**config.mk**
```make
export PLATFORM = asap7
export DESIGN_NAME = vec_elem_seq_flat
export DESIGN_NICKNAME = d
export VERILOG_FILES = /design/src/rtl/vec_pkg.sv /design/src/rtl/vec_elem_seq_if.sv /design/src/rtl/vec_addr_ctr.sv /design/src/rtl/vec_elem_seq.sv /design/src/flat_wrapper.sv
export SDC_FILE = /design/constraint.sdc
export NUM_CORES = 1
export LEC_CHECK = 0
export BUFFER_PORTS_ARGS = -buffer_cell BUFx2_ASAP7_75t_R
export CORE_ASPECT_RATIO = 1.75
export CORE_MARGIN = 2.5
export CORE_UTILIZATION = 58
export CORNER = TC
export DETAILED_ROUTE_END_ITERATION = 10
export PLACE_DENSITY = 0.83
export SLEW_MARGIN = 20
export SYNTH_ARGS = -nofsm -noshare
export SYNTH_HDL_FRONTEND = slang
export SYNTH_HIERARCHICAL = 1
export SYNTH_MINIMUM_KEEP_SIZE = 0
export SYNTH_SLANG_ARGS = --single-unit
```
**constraint.sdc**
```tcl
# times in ps, capacitances in fF
create_clock -name clk -period 534 [get_ports clk]
set_input_delay 160.2 -clock clk [delete_from_list [all_inputs] [get_ports clk]]
set_output_delay 160.2 -clock clk [all_outputs]
set_load 3 [all_outputs]
```
**src/rtl/vec_pkg.sv**
```systemverilog
// Shared definitions for the vector element sequencer: default widths and FSM state encoding.
package vec_pkg;

  localparam int unsigned VEC_AW = 16;
  localparam int unsigned VEC_LW = 16;

  localparam logic [2:0] S_IDLE = 3'd0;
  localparam logic [2:0] S_RD_A = 3'd1;
  localparam logic [2:0] S_RD_B = 3'd2;
  localparam logic [2:0] S_LD_B = 3'd3;
  localparam logic [2:0] S_WR   = 3'd4;
  localparam logic [2:0] S_DONE = 3'd5;

endpackage

```
**src/rtl/vec_elem_seq_if.sv**
```systemverilog
// Command and memory-control bundle between a vector-op requester and the element sequencer.
interface vec_elem_seq_if import vec_pkg::*; #(
  parameter int unsigned AW = VEC_AW,
  parameter int unsigned LW = VEC_LW
);

  logic          start;
  logic [LW-1:0] len;
  logic [AW-1:0] base_a;
  logic [AW-1:0] base_b;
  logic [AW-1:0] base_d;
  logic [AW-1:0] mem_addr;
  logic          mem_we;
  logic          ld_a;
  logic          ld_b;
  logic [LW-1:0] elem_idx;
  logic          busy;
  logic          done;

  modport master (
    output start, len, base_a, base_b, base_d,
    input  mem_addr, mem_we, ld_a, ld_b, elem_idx, busy, done
  );

  modport slave (
    input  start, len, base_a, base_b, base_d,
    output mem_addr, mem_we, ld_a, ld_b, elem_idx, busy, done
  );

endinterface

```
**src/rtl/vec_addr_ctr.sv**
```systemverilog
// Running address for one vector stream: loads the base on an accepted start and
// advances by STRIDE between elements, so no index multiply is needed.
module vec_addr_ctr import vec_pkg::*; #(
  parameter int unsigned AW     = VEC_AW,
  parameter int unsigned STRIDE = 1
) (
  input  logic          clk,
  input  logic          rst,
  input  logic          load,
  input  logic          step,
  input  logic [AW-1:0] base,
  output logic [AW-1:0] addr
);

  // Addition is modulo 2^AW; wrap-around is intentional.
  always_ff @(posedge clk or negedge rst) begin
    if (!rst) begin
      addr <= '0;
    end else if (load) begin
      addr <= base;
    end else if (step) begin
      addr <= addr + AW'(STRIDE);
    end
  end

endmodule

```
**src/rtl/vec_elem_seq.sv**
```systemverilog
// Element sequencer for D[i] = op(A[i], B[i]): walks A/B/D address streams over a
// single-port synchronous memory and strobes the operand-register loads and result write.
module vec_elem_seq import vec_pkg::*; #(
  parameter int unsigned AW     = VEC_AW,
  parameter int unsigned LW     = VEC_LW,
  parameter int unsigned STRIDE = 1
) (
  input  logic           clk,
  input  logic           rst,
  vec_elem_seq_if.slave  bus
);

  logic [2:0]    state;
  logic [2:0]    state_next;
  logic          accept;
  logic          step;
  logic [LW-1:0] len_q;
  logic [LW-1:0] idx;
  logic [AW-1:0] addr_a;
  logic [AW-1:0] addr_b;
  logic [AW-1:0] addr_d;
  logic          last_elem;

  assign last_elem = (idx == (len_q - LW'(1)));

  always_ff @(posedge clk or negedge rst) begin
    if (!rst) begin
      state <= S_IDLE;
    end else begin
      state <= state_next;
    end
  end

  // Captured length and element index; inputs are ignored until the next accepted start.
  always_ff @(posedge clk or negedge rst) begin
    if (!rst) begin
      len_q <= '0;
      idx   <= '0;
    end else if (accept) begin
      len_q <= bus.len;
      idx   <= '0;
    end else if (step) begin
      idx   <= idx + LW'(1);
    end
  end

  vec_addr_ctr #(.AW(AW), .STRIDE(STRIDE)) u_ctr_a (
    .clk  (clk),
    .rst  (rst),
    .load (accept),
    .step (step),
    .base (bus.base_a),
    .addr (addr_a)
  );

  vec_addr_ctr #(.AW(AW), .STRIDE(STRIDE)) u_ctr_b (
    .clk  (clk),
    .rst  (rst),
    .load (accept),
    .step (step),
    .base (bus.base_b),
    .addr (addr_b)
  );

  vec_addr_ctr #(.AW(AW), .STRIDE(STRIDE)) u_ctr_d (
    .clk  (clk),
    .rst  (rst),
    .load (accept),
    .step (step),
    .base (bus.base_d),
    .addr (addr_d)
  );

  // Next state plus output decode; outputs depend only on state and registered counters.
  always_comb begin
    state_next   = state;
    accept       = 1'b0;
    step         = 1'b0;
    bus.mem_addr = '0;
    bus.mem_we   = 1'b0;
    bus.ld_a     = 1'b0;
    bus.ld_b     = 1'b0;
    bus.elem_idx = idx;
    bus.busy     = (state != S_IDLE);
    bus.done     = (state == S_DONE);

    case (state)
      S_IDLE: begin
        if (bus.start) begin
          accept     = 1'b1;
          state_next = (bus.len == '0) ? S_DONE : S_RD_A;
        end
      end
      S_RD_A: begin
        bus.mem_addr = addr_a;
        state_next   = S_RD_B;
      end
      S_RD_B: begin
        bus.mem_addr = addr_b;
        bus.ld_a     = 1'b1;
        state_next   = S_LD_B;
      end
      S_LD_B: begin
        bus.mem_addr = addr_b;
        bus.ld_b     = 1'b1;
        state_next   = S_WR;
      end
      S_WR: begin
        bus.mem_addr = addr_d;
        bus.mem_we   = 1'b1;
        if (last_elem) begin
          state_next = S_DONE;
        end else begin
          step       = 1'b1;
          state_next = S_RD_A;
        end
      end
      S_DONE: begin
        state_next = S_IDLE;
      end
      default: begin
        state_next = S_IDLE;
      end
    endcase
  end

endmodule

```
**src/flat_wrapper.sv**
```systemverilog
// flat-port wrapper written by rule: the top's interface ports become plain ports
module vec_elem_seq_flat import vec_pkg::*;
#(
  parameter int unsigned AW     = VEC_AW,
  parameter int unsigned LW     = VEC_LW,
  parameter int unsigned STRIDE = 1
)
  (clk, rst, bus_start, bus_len, bus_base_a, bus_base_b, bus_base_d, bus_mem_addr, bus_mem_we, bus_ld_a, bus_ld_b, bus_elem_idx, bus_busy, bus_done);
  vec_elem_seq_if #(.AW(AW), .LW(LW)) bus_i ();
  input  logic clk;
  input  logic rst;
  input wire logic [$bits(bus_i.start)-1:0] bus_start;
  input wire logic [$bits(bus_i.len)-1:0] bus_len;
  input wire logic [$bits(bus_i.base_a)-1:0] bus_base_a;
  input wire logic [$bits(bus_i.base_b)-1:0] bus_base_b;
  input wire logic [$bits(bus_i.base_d)-1:0] bus_base_d;
  output wire logic [$bits(bus_i.mem_addr)-1:0] bus_mem_addr;
  output wire logic [$bits(bus_i.mem_we)-1:0] bus_mem_we;
  output wire logic [$bits(bus_i.ld_a)-1:0] bus_ld_a;
  output wire logic [$bits(bus_i.ld_b)-1:0] bus_ld_b;
  output wire logic [$bits(bus_i.elem_idx)-1:0] bus_elem_idx;
  output wire logic [$bits(bus_i.busy)-1:0] bus_busy;
  output wire logic [$bits(bus_i.done)-1:0] bus_done;
  assign bus_i.start = bus_start;
  assign bus_i.len = bus_len;
  assign bus_i.base_a = bus_base_a;
  assign bus_i.base_b = bus_base_b;
  assign bus_i.base_d = bus_base_d;
  assign bus_mem_addr = bus_i.mem_addr;
  assign bus_mem_we = bus_i.mem_we;
  assign bus_ld_a = bus_i.ld_a;
  assign bus_ld_b = bus_i.ld_b;
  assign bus_elem_idx = bus_i.elem_idx;
  assign bus_busy = bus_i.busy;
  assign bus_done = bus_i.done;
  vec_elem_seq #(.AW(AW), .LW(LW), .STRIDE(STRIDE)) u_core (.clk(clk), .rst(rst), .bus(bus_i));
endmodule
```
==> results.md, run 1 <==
Finish:
- The layout net count is 887.
- From synthesis to final layout, the design area changed by 18.3%.
- The post-route cell area is 101 µm².
- The share of layout cells above drive strength 1 is 33.9%.
- The top cell types in the final layout, fill and taps aside, are BUFx2_ASAP7_75t_R, INVx1_ASAP7_75t_R, DFFASRHQNx1_ASAP7_75t_R, TIEHIx1_ASAP7_75t_R, AO21x1_ASAP7_75t_R.
- The repair_antennas step left the layout with diodes totalling 0.
- The leading cell type in the layout, fill and taps excluded is BUFx2_ASAP7_75t_R.

Timing:
- The number of endpoints with negative hold slack in the final report is 0.
- Setup repair after global routing left no endpoint under its margin.
- Timing would allow up to 1.94 GHz.
- On the final layout, the worst clock skew is 5.50 ps.
- The setup total negative slack is 0 ps.
- The count of pins over their slew limit was 0.
- The final critical-path share of the clock period is 96.5%.
- For the pin with the worst max-slew slack, the measured transition is 139 ps.
- In this run the tightest slew margin relative to its limit is 56.4%.
- Setup violations remaining at the end of the flow were counted as 0.
- The routed design could run at a clock period as short as 515 ps.

Routing:
- The number of design rule violations left after detail routing is 0.
- The via count of the routed design is 6822.
- The mean number of vias per cell is 7.25.
- The total wire length after detailed routing is 2130 µm.
- The detailed router finished its first iteration with 222 violations.
- The pre-antenna-repair detailed-routing pass consisted of 4 iterations.
- The total length of routed M4 wires is 250 µm.
- The wire length on M2 is 658 µm.
- The detail-routed net length per standard cell is 2.27 µm.
- Once detail routing completed, the nets flagged for antenna violations numbered 0.
- The M3 wire length is 1110 µm.

Clocking:
- TritonCTS built the clock tree.
- The insertion delay of the later-clocked pin in the worst-skew pair is 67 ps.
- After clock tree synthesis, the flow added hold-fix buffers numbering 0.
- The total number of H-tree levels is 3.
- After clock tree synthesis, the clock-pin slew on the worst setup and hold paths is 30 ps.
- The maximum buffer depth of the clock tree is 2.
- The number of setup buffers added after CTS is 0.
- In this run the clock root is driven by a BUFx4_ASAP7_75t_R.
- For this design, the sink count on the clock tree is 83.
- After clock tree synthesis, the repair step resized 0 gates.
- The clock buffer count from CTS is 9.

Floorplan:
- The core region area is 143 µm².
- The floorplan die area is 298 µm².
- For this configuration, the core starts out at a cell density of 59.8%.
- The cell row count is 58.
- The die span in y is 21.1 µm.
- The top-level I/O count is 104.
- The die is 14.2 µm wide.

Yosys:
- Averaged over all synthesized cells, the footprint is 0.133 µm².
- The count of different cell masters after synthesis is 39.
- The number of flip-flops and latches in the synthesized netlist is 83.
- The top flip-flop cell by instance count after synthesis is DFFASRHQNx1_ASAP7_75t_R.
- Sequential elements use 36.8% of the synthesized area.
- After technology mapping, the gate count stands at 642.
- The netlist area before placement is 85.4 µm².
- Yosys printed 36 warnings.
- The proportion of register bits with asynchronous set or reset after synthesis is 100%.

Placement:
- The post-place instance area is 98.5 µm².
- Detailed placement finished with a half-perimeter wire length of 1710 µm.
- In this run the tool buffered the top-level ports with 103 buffer cells.
- The placer congestion estimate is 0.576.

Critical path:
- The signal arrival time at the worst endpoint is 575 ps.
- The worst setup path is launched from a flip-flop.
- The startpoint of the most critical register-to-register path is u_core/len_q[2]$_DFFE_PN0P_.
- In this run the critical register-to-register path is captured at u_core/u_ctr_b/addr[10]$_DFFE_PN0P_.
- The register-to-register setup slack is 19 ps.
- The worst setup path is captured at a flip-flop.
- The category of the most critical setup path is reg -> reg.
- The cell depth of the worst flop-to-flop path is 10.
- Tracing the worst setup path back leads to its startpoint at u_core/len_q[2]$_DFFE_PN0P_.
- For the worst setup path, the data required time is 594 ps.
- The largest fanout on the critical path is 14.

Outcome:
- The flow ran to the end, and the final reports show no timing, DRC or antenna violations.

Global routing:
- Global routing used 8.44% of the available tracks across all layers.
- The number of global-route vias before repair is 6316.
- Global routing finished with a remaining overflow of 0.
- The maximum number of pins on one net before global-route repair is 83.
- The global-route wire length before repair is 3230 µm.

Flow run:
- The number of max-cap violations is 0.

Hold path:
- The type of the worst min-delay path is in -> async.

Power and ir drop:
- For this design the ratio of total power to cell area is 10600 nW/µm².
- VDD sags by at most 3.58 mV.
- The leakage power figure is 0.0702 µW.
==> worst max-delay path by stage <==
stage | endpoint | depth (start not counted)
2_1_floorplan | u_core/u_ctr_a/addr[10]$_DFFE_PN0P_ | 12
3_3_place_gp | u_core/u_ctr_d/addr[3]$_DFFE_PN0P_ | 10
3_5_place_dp | u_core/u_ctr_d/addr[10]$_DFFE_PN0P_ | 10
4_1_cts | u_core/u_ctr_d/addr[10]$_DFFE_PN0P_ | 10
5_1_grt | u_core/u_ctr_b/addr[10]$_DFFE_PN0P_ | 10
6_report | u_core/u_ctr_b/addr[10]$_DFFE_PN0P_ | 10
==> per-layer routing <==
metal	track usage, %	share of wire [%]
M7	0	0
M6	0	0
M5	3.05	5.2
M4	3.74	12
M3	18.5	52
M2	15.6	31
==> cell type report <==
| type | count | area, µm² |
|---|---|---|
| fill | 767 | 41.9 |
| sequential | 83 | 31.5 |
| multi-input combinational | 441 | 47.7 |
| tap | 116 | 3.38 |
| inverter | 86 | 3.78 |
| clock inverter | 6 | 0.802 |
| timing repair buffer | 116 | 9.11 |
| tie | 83 | 3.63 |
| clock buffer | 10 | 1.09 |
==> cell usage after synthesis, types with 13 or more instances <==
| cell | number | area, µm² |
|---|---|---|
| OA21x2_ASAP7_75t_R | 13 | 1.33 |
| NAND2x1_ASAP7_75t_R | 13 | 1.14 |
| INVx1_ASAP7_75t_R | 86 | 3.76 |
| OAI21x1_ASAP7_75t_R | 15 | 1.75 |
| NOR2x1_ASAP7_75t_R | 24 | 2.10 |
| OA211x2_ASAP7_75t_R | 16 | 1.87 |
| OR2x2_ASAP7_75t_R | 16 | 1.40 |
| OR4x1_ASAP7_75t_R | 25 | 2.55 |
| AO21x1_ASAP7_75t_R | 67 | 5.86 |
| DFFASRHQNx1_ASAP7_75t_R | 83 | 31.5 |
| OR5x1_ASAP7_75t_R | 18 | 2.10 |
| AO22x1_ASAP7_75t_R | 35 | 4.59 |
| BUFx2_ASAP7_75t_R | 23 | 1.68 |
| AND2x2_ASAP7_75t_R | 45 | 3.94 |
| XNOR2x2_ASAP7_75t_R | 34 | 5.45 |
| AND3x1_ASAP7_75t_R | 36 | 3.15 |
| OR3x1_ASAP7_75t_R | 29 | 2.54 |
==> worst max-delay path, cell delays in order (launching register included) <==
cell and delay [ps]:
DFFASRHQNx1_ASAP7_75t_R 85, AND5x2_ASAP7_75t_R 66, AND4x2_ASAP7_75t_R 53, NOR3x1_ASAP7_75t_R 24, AOI221x1_ASAP7_75t_R 18, OR5x1_ASAP7_75t_R 29
AND2x2_ASAP7_75t_R 45, INVx1_ASAP7_75t_R 47, OR4x1_ASAP7_75t_R 55, OR4x1_ASAP7_75t_R 41, OA211x2_ASAP7_75t_R 38
==> state kept, by name, indices dropped and copies added, names as in the netlist <==
signal               count
u_core/state             3
u_core/u_ctr_b/addr     16
u_core/len_q            16
u_core/u_ctr_a/addr     16
u_core/u_ctr_d/addr     16
u_core/bus.elem_idx     16
==> metrics by stage <==
step / power (µW) / utilization, % / cells / hold WS [ps] / setup slack (ps)
global placement: 947 / 68.9 / 923 / 81.3 / 40.2
global route: 1110 / 70.7 / 941 / 71.8 / 8.02
CTS: 1070 / 70.2 / 939 / 75.9 / 28.7
detailed placement: 956 / 68.9 / 923 / 81.4 / 34.2
finish: 1080 / 70.7 / 941 / 76.4 / 18.8
floorplan: 849 / - / 721 / 78.4 / 47.3
==> power breakdown <==
group          internal, µW  total [µW]  leakage [µW]  switching [µW]
registers               273         367        0.0138            93.4
clock network          43.4         115       0.00203            71.6
logic                   297         594        0.0543             297
total                   613        1080        0.0702             462
==> kinds of logic after synthesis <==
family                 after synthesis  synth area share, %
AO/OA/AOI/OAI                      161                 20.9
XOR/XNOR                            43                 8.09
buffers and inverters              114                 7.05
flip-flops                          83                 36.8
other                                4                0.205
AND/OR/NAND/NOR                    237                 26.9
No activity file was read; power rests on OpenSTA's default activity.
==> run 2: changes to the inputs <==
--- a/config.mk
+++ b/config.mk
@@ -8,10 +8,10 @@
 export BUFFER_PORTS_ARGS = -buffer_cell BUFx2_ASAP7_75t_R
 export CORE_ASPECT_RATIO = 1.75
 export CORE_MARGIN = 2.5
-export CORE_UTILIZATION = 58
+export CORE_UTILIZATION = 40
 export CORNER = TC
 export DETAILED_ROUTE_END_ITERATION = 10
-export PLACE_DENSITY = 0.83
+export PLACE_DENSITY = 0.62
 export SLEW_MARGIN = 20
 export SYNTH_ARGS = -nofsm -noshare
 export SYNTH_HDL_FRONTEND = slang
==> results.md, run 2 (synthesized netlist as in run 1, its figures left out) <==
Flow run:
- The number of max-cap violations is 0.

Hold path:
- The cell count of the worst hold path is 2.
- The endpoint with the worst hold slack is u_core/len_q[15]$_DFFE_PN0P_.
- The startpoint identified for the worst hold timing path is u_core/len_q[15]$_DFFE_PN0P_.
- The tightest min-delay check is of the reg -> reg type.

Critical path:
- The worst setup path is launched from a flip-flop.
- The register-to-register setup slack is 27 ps.
- The startpoint of the most critical register-to-register path is u_core/len_q[2]$_DFFE_PN0P_.
- The largest fanout on the critical path is 11.
- The cell depth of the worst flop-to-flop path is 10.
- STA puts the critical path data arrival time at 567 ps.
- The kind of capture point of the worst setup path is a flip-flop.
- STA puts the critical path data required time at 594 ps.
- Walking the worst path, the cells encountered are AND5x2, AND4x2, NOR3x1, AOI221x1, OR5x1, AND2x2, INVx1, OR4x1, OR4x1, OA211x2.
- The cell with the biggest individual delay on the critical path is DFFASRHQNx1_ASAP7_75t_R.
- The biggest cell delay along the critical path is 84 ps.
- The critical path is of the reg -> reg type.
- The end of the worst register-to-register path is u_core/u_ctr_d/addr[10]$_DFFE_PN0P_.
- The cell seen most often among critical-path stages is OR4x1_ASAP7_75t_R.

Placement:
- Detailed placement finished with a half-perimeter wire length of 1830 µm.
- At the end of routability-driven placement, the weighted congestion stood at 0.550.
- Timing analysis after detailed placement gives a worst setup slack of 36.3 ps.
- The count of buffers inserted at the top-level ports is 103.

Routing:
- After the first detailed-routing iteration, the DRC count stood at 148.
- Detailed routing inserted a total of 6714 vias.
- After detailed routing, the average wire length per cell comes to 2.38 µm.
- The total wire length after detailed routing is 2290 µm.
- Before antenna repair, the detailed router went through 4 iterations.
- The number of design rule violations left after detail routing is 0.
- The mean number of vias per cell is 6.99.
- The antenna violation net count after detailed routing is 0.

Global routing:
- Global routing used 6.94% of the available tracks across all layers.
- The number of global-route vias before repair is 6283.
- Global routing finished with a remaining overflow of 0.
- The global-route wire length before repair is 3450 µm.
- Entering global routing, the biggest net connects 56 pins.

Floorplan:
- The die span in y is 24.3 µm.
- From left edge to right edge, the die measures 16.0 µm.
- The floorplan die area is 390 µm².
- The cell row count is 70.
- The initial utilization of the core area, before any placement, comes to 41.2%.
- In this run the standard cell core region covers 207 µm².
- For this design the top-level I/O count stands at 104.

Clocking:
- The insertion delay of the later-clocked pin in the worst-skew pair is 66 ps.
- The total number of H-tree levels is 3.
- The number of setup buffers added after CTS is 0.
- The cell at the root of the clock tree is BUFx4_ASAP7_75t_R.
- Clock-pin slew was measured on the worst setup and hold paths at 25 ps.
- The number of clock buffers added by TritonCTS is 9.
- The number of hold buffers added after CTS was 0.
- The post-cts resize count is 0.
- The longest clock path from root to sink contains 2 buffers.
- The CTS tree is built.
- The tree built by TritonCTS fans out to 83 sinks.

Timing:
- After routing, the total negative slack on setup checks comes to 0 ps.
- Across the routed clock network, the largest skew measured is 5.41 ps.
- The worst-margin pin slew is 149 ps.
- Static timing analysis puts the maximum clock frequency at 1.97 GHz.
- Setup slack on the critical path of the routed design comes to 26.8 ps.
- The number of endpoints with negative hold slack in the final report is 0.
- Measured against its own limit, the worst slew margin works out to 53.3%.
- The final critical path time including I/O delays and setup is 507 ps.
- Setup violations remaining at the end of the flow were counted as 0.
- Setup repair after global routing left no endpoint under its margin.
- The final critical-path share of the clock period is 95.0%.
- The count of pins over their slew limit is 0.

Finish:
- In the layout the commonest cells are BUFx2_ASAP7_75t_R, INVx1_ASAP7_75t_R, DFFASRHQNx1_ASAP7_75t_R, TIEHIx1_ASAP7_75t_R, AO21x1_ASAP7_75t_R.
- The share of layout cells above drive strength 1 is 33.6%.
- The number of inserted filler cells in the final layout is 1154.
- The final layout contains 884 nets.
- The final antenna diode count is 0.
- The register area is 31.5 µm².
- The area added between synthesis and finish is 18.2%.
- The multi-input logic area is 47.7 µm².
- The leading cell type in the layout, fill and taps excluded is BUFx2_ASAP7_75t_R.

Power and ir drop:
- The worst ir drop on vdd is 2.76 mV.
- Dividing total power by cell area gives a power density of 10700 nW/µm².
- Summed over all cells, the static leakage comes to 0.0694 µW.

Outcome:
- The flow ran to the end, and the final reports show no timing, DRC or antenna violations.
run 2: cell types whose count changed in the layout (fill, tap and decap cells not counted):
cell                      change
BUFx10_ASAP7_75t_R            +1
BUFx16f_ASAP7_75t_R           -2
BUFx3_ASAP7_75t_R             -3
BUFx6f_ASAP7_75t_R            +2
BUFx8_ASAP7_75t_R             +1
CKINVDCx6p67_ASAP7_75t_R      -1
INVx3_ASAP7_75t_R             +1
INVx4_ASAP7_75t_R             -2
INVx5_ASAP7_75t_R             -1
run 2: area by class of cell:
| class | instances | share of cell area (%) |
|---|---|---|
| Inverter | 86 | 3.74 |
| Tie cell | 83 | 3.60 |
| Timing Repair Buffer | 113 | 8.42 |
| Multi-Input combinational cell | 441 | 47.3 |
| Clock inverter | 3 | 0.246 |
| Sequential cell | 83 | 31.2 |
| Clock buffer | 12 | 1.46 |
| Tap cell | 140 | 4.05 |
run 2: through the flow:
step	hold WS, ps	instances	cell area, µm²	util [%]	total power, µW
floorplan	78.4	721	88.9	-	849
global placement	81.0	946	99.2	47.9	954
finish	80.5	961	101	48.7	1080
detailed placement	81.5	946	99.2	47.9	960
global route	86.0	961	101	48.7	1120
CTS	81.1	961	101	48.7	1080
run 2: worst max-delay path by stage:
stage	start	endpoint	slack [ps]
final	u_core/len_q[2]$_DFFE_PN0P_	u_core/u_ctr_d/addr[10]$_DFFE_PN0P_	27
after global routing	u_core/len_q[2]$_DFFE_PN0P_	u_core/u_ctr_d/addr[10]$_DFFE_PN0P_	13
after CTS	u_core/len_q[2]$_DFFE_PN0P_	u_core/u_ctr_b/addr[10]$_DFFE_PN0P_	32
after detailed placement	u_core/len_q[2]$_DFFE_PN0P_	u_core/u_ctr_b/addr[10]$_DFFE_PN0P_	36
after global placement	u_core/len_q[2]$_DFFE_PN0P_	u_core/u_ctr_d/addr[3]$_DFFE_PN0P_	47
after floorplan	u_core/len_q[2]$_DFFE_PN0P_	u_core/u_ctr_a/addr[10]$_DFFE_PN0P_	47
run 2: critical path, delay by kind of cell (launching register included):
family / cells / cell delay, ps
buffers and inverters: 1 / 46
AND/OR/NAND/NOR: 7 / 310
flip-flops: 1 / 84
AO/OA/AOI/OAI: 2 / 58
run 2: metal layers:
layer / track usage (%) / wire (µm)
M2: 13.1 / 766
M3: 14.6 / 1170
M4: 3.78 / 262
M5: 2.25 / 87
M6: 0 / 0
M7: 0 / 0
run 2: power breakdown:
group	internal, µW	switching (µW)	leakage, µW
logic	295	297	0.0534
clock network	53.4	65.7	0.00214
registers	273	92.1	0.0138
total	622	455	0.0694
==> run 3: changes to the inputs <==
--- a/config.mk
+++ b/config.mk
@@ -11,7 +11,6 @@
 export CORE_UTILIZATION = 40
 export CORNER = TC
 export DETAILED_ROUTE_END_ITERATION = 10
-export PLACE_DENSITY = 0.62
 export SLEW_MARGIN = 20
 export SYNTH_ARGS = -nofsm -noshare
 export SYNTH_HDL_FRONTEND = slang
==> results.md, run 3 (synthesized netlist as in run 1, its figures left out) <==
Routing:
- In the detailed route, the total length drawn on M4 is 246 µm.
- The routed layout has 6674 vias.
- The antenna violation net count after detailed routing is 0.
- For this block, wires on M2 add up to 738 µm.
- The first detailed-routing pass took 3 iterations.
- The number of design rule violations left after detail routing is 0.
- The detail-routed net length per standard cell is 2.37 µm.
- The total wire length after detailed routing is 2290 µm.
- In this run, the number of DRC markers left after iteration 0 of detailed routing was 232.
- Summed over all nets, wire length on M3 after detailed routing comes to 1190 µm.
- Using the TritonRoute via totals, the vias-per-cell ratio works out to 6.92.

Critical path:
- STA classifies the critical path startpoint as a flip-flop.
- The cell seen most often among critical-path stages is OR4x1_ASAP7_75t_R.
- The critical path goes through AND5x2, AND4x2, NOR3x1, AOI221x1, OR5x1, AND2x2, INVx1, OR4x1, OR4x1, OA211x2.
- The signal arrival time at the worst endpoint is 583 ps.
- The largest fanout on the critical path is 15.
- The number of buffer and inverter instances along the worst setup path is 1.
- The kind of capture point of the worst setup path is a flip-flop.
- The cell family contributing the most delay on the critical path is simple AND/OR/NAND/NOR gates.
- The category of the most critical setup path is reg -> reg.
- The worst endpoint required time is 594 ps.
- On the critical path, the stage with the largest delay is an instance of DFFASRHQNx1_ASAP7_75t_R.
- In this design, the stage delay of the slowest critical-path cell is 85 ps.

Timing:
- The headroom to the max-slew limit is 46.8%.
- The final critical path time including I/O delays and setup is 523 ps.
- Setup repair after global routing left no endpoint under its margin.
- For the pin with the worst max-slew slack, the measured transition is 170 ps.
- Based on the critical path, the design can be clocked at up to 1.91 GHz.
- The setup total negative slack is 0 ps.
- The final critical-path share of the clock period is 97.9%.
- For the final database, setup skew stands at 4.94 ps.
- The count of pins over their slew limit was 0.
- The number of endpoints with negative hold slack in the final report is 0.
- Setup violations remaining at the end of the flow were counted as 0.

Finish:
- The layout net count is 887.
- The area added between synthesis and finish is 18.3%.
- The library cell used most frequently in the layout, excluding fill and tap cells, is BUFx2_ASAP7_75t_R.
- The post-route netlist has 33.9% of its cells at a drive strength greater than 1.
- The number of antenna diodes in the final layout is 0.
- In the layout the commonest cells are BUFx2_ASAP7_75t_R, INVx1_ASAP7_75t_R, DFFASRHQNx1_ASAP7_75t_R, TIEHIx1_ASAP7_75t_R, AO21x1_ASAP7_75t_R.
- The final core area utilization is 48.8%.

Global routing:
- The overall global routing resource usage is 6.97%.
- The global-route congestion overflow total is 0.
- The first global-routing pass estimated 3450 µm of wire.
- The number of global-route vias before repair came to 6433.
- The maximum number of pins on one net before global-route repair is 51.

Clocking:
- The number of setup buffers added after CTS is 0.
- The clock slew seen by the registers of the worst setup and hold paths is 27 ps.
- No sink is reached through more buffers than the 2 on the longest clock path.
- The total number of H-tree levels is 3.
- The number of clock sinks seen by CTS is 83.
- The clock buffer count from CTS is 9.
- The post-cts resize count is 0.
- The CTS tree is built.
- For this design, the CTS-stage hold fixing added 0 buffers.
- The insertion delay of the later-clocked pin in the worst-skew pair is 67 ps.
- The cell at the root of the clock tree is BUFx4_ASAP7_75t_R.

Placement:
- The placer congestion estimate is 0.545.
- The count of buffers inserted at the top-level ports is 103.
- The HPWL reported at the end of detailed placement is 1830 µm.

Floorplan:
- The floorplan die area is 390 µm².
- The cell row count is 70.
- The core region area is 207 µm².
- The x dimension of the die is 16.0 µm.
- 104 I/O pins were placed.
- Once the floorplan was initialized, standard cells occupied 41.2% of the core.
- The die span in y is 24.3 µm.

Power and ir drop:
- The worst ir drop on vdd is 3.47 mV.
- The power per cell area is 10600 nW/µm².
- For this design the static power due to leakage is 0.0695 µW.

Outcome:
- The run finished with clean final reports.

Flow run:
- The tool flagged a number of max-cap violations equal to 0.

Hold path:
- The type of the worst min-delay path is reg -> reg.
## run 3: worst register-to-register path, stage by stage, from the launching register on
cell and delay, ps:
DFFASRHQNx1_ASAP7_75t_R 85, AND5x2_ASAP7_75t_R 66, AND4x2_ASAP7_75t_R 54, NOR3x1_ASAP7_75t_R 24, AOI221x1_ASAP7_75t_R 18, OR5x1_ASAP7_75t_R 29
AND2x2_ASAP7_75t_R 52, INVx1_ASAP7_75t_R 54, OR4x1_ASAP7_75t_R 58, OR4x1_ASAP7_75t_R 40, OA211x2_ASAP7_75t_R 37
## run 3: area by class of cell
type                       count  area [µm²]
tap                          140        4.08
clock buffer                  12        1.24
multi-input combinational    441        47.7
clock inverter                 4       0.306
tie                           83        3.63
inverter                      86        3.78
fill                        1137         106
timing repair buffer         116        8.76
sequential                    83        31.5
## run 3: metrics by stage
step,instance area (µm²),worst slack [ps],total power [µW],hold slack [ps],cells
CTS,101,18.7,1070,82.2,965
floorplan,88.9,47.3,849,78.4,721
global placement,99.5,32.0,959,81.9,949
global route,101,0.321,1110,85.7,965
detailed placement,99.5,24.3,964,84.2,949
finish,101,11.3,1070,82.6,965
## run 3: per-layer routing
layer | global-route usage, % | share of wire [%] | up-vias
M1 | - | - | 2544
M2 | 12.6 | 32 | 3740
M3 | 14.8 | 52 | 332
M4 | 3.65 | 11 | 58
M5 | 2.74 | 5.1 | 0
M6 | 0 | 0 | 0
M7 | 0 | 0 | -
## run 3: worst paths after layout
path	end	slack [ps]	from	cells after the start
setup / recovery	u_core/u_ctr_a/addr[10]$_DFFE_PN0P_	11	u_core/len_q[2]$_DFFE_PN0P_	10
hold / removal	u_core/len_q[15]$_DFFE_PN0P_	83	u_core/len_q[15]$_DFFE_PN0P_	2
setup reg to reg	u_core/u_ctr_a/addr[10]$_DFFE_PN0P_	11	u_core/len_q[2]$_DFFE_PN0P_	10
hold reg to reg	u_core/len_q[15]$_DFFE_PN0P_	83	u_core/len_q[15]$_DFFE_PN0P_	2
max in group asynchronous	u_core/u_ctr_b/addr[13]$_DFFE_PN0P_	305	rst	2
min in group asynchronous	u_core/bus.elem_idx[15]$_DFFE_PN0P_	117	rst	1
## run 3: report_power, final
| group | internal (µW) | switching, µW |
|---|---|---|
| Clock | 43.4 | 66.5 |
| Combinational | 298 | 299 |
| Sequential | 273 | 92.4 |
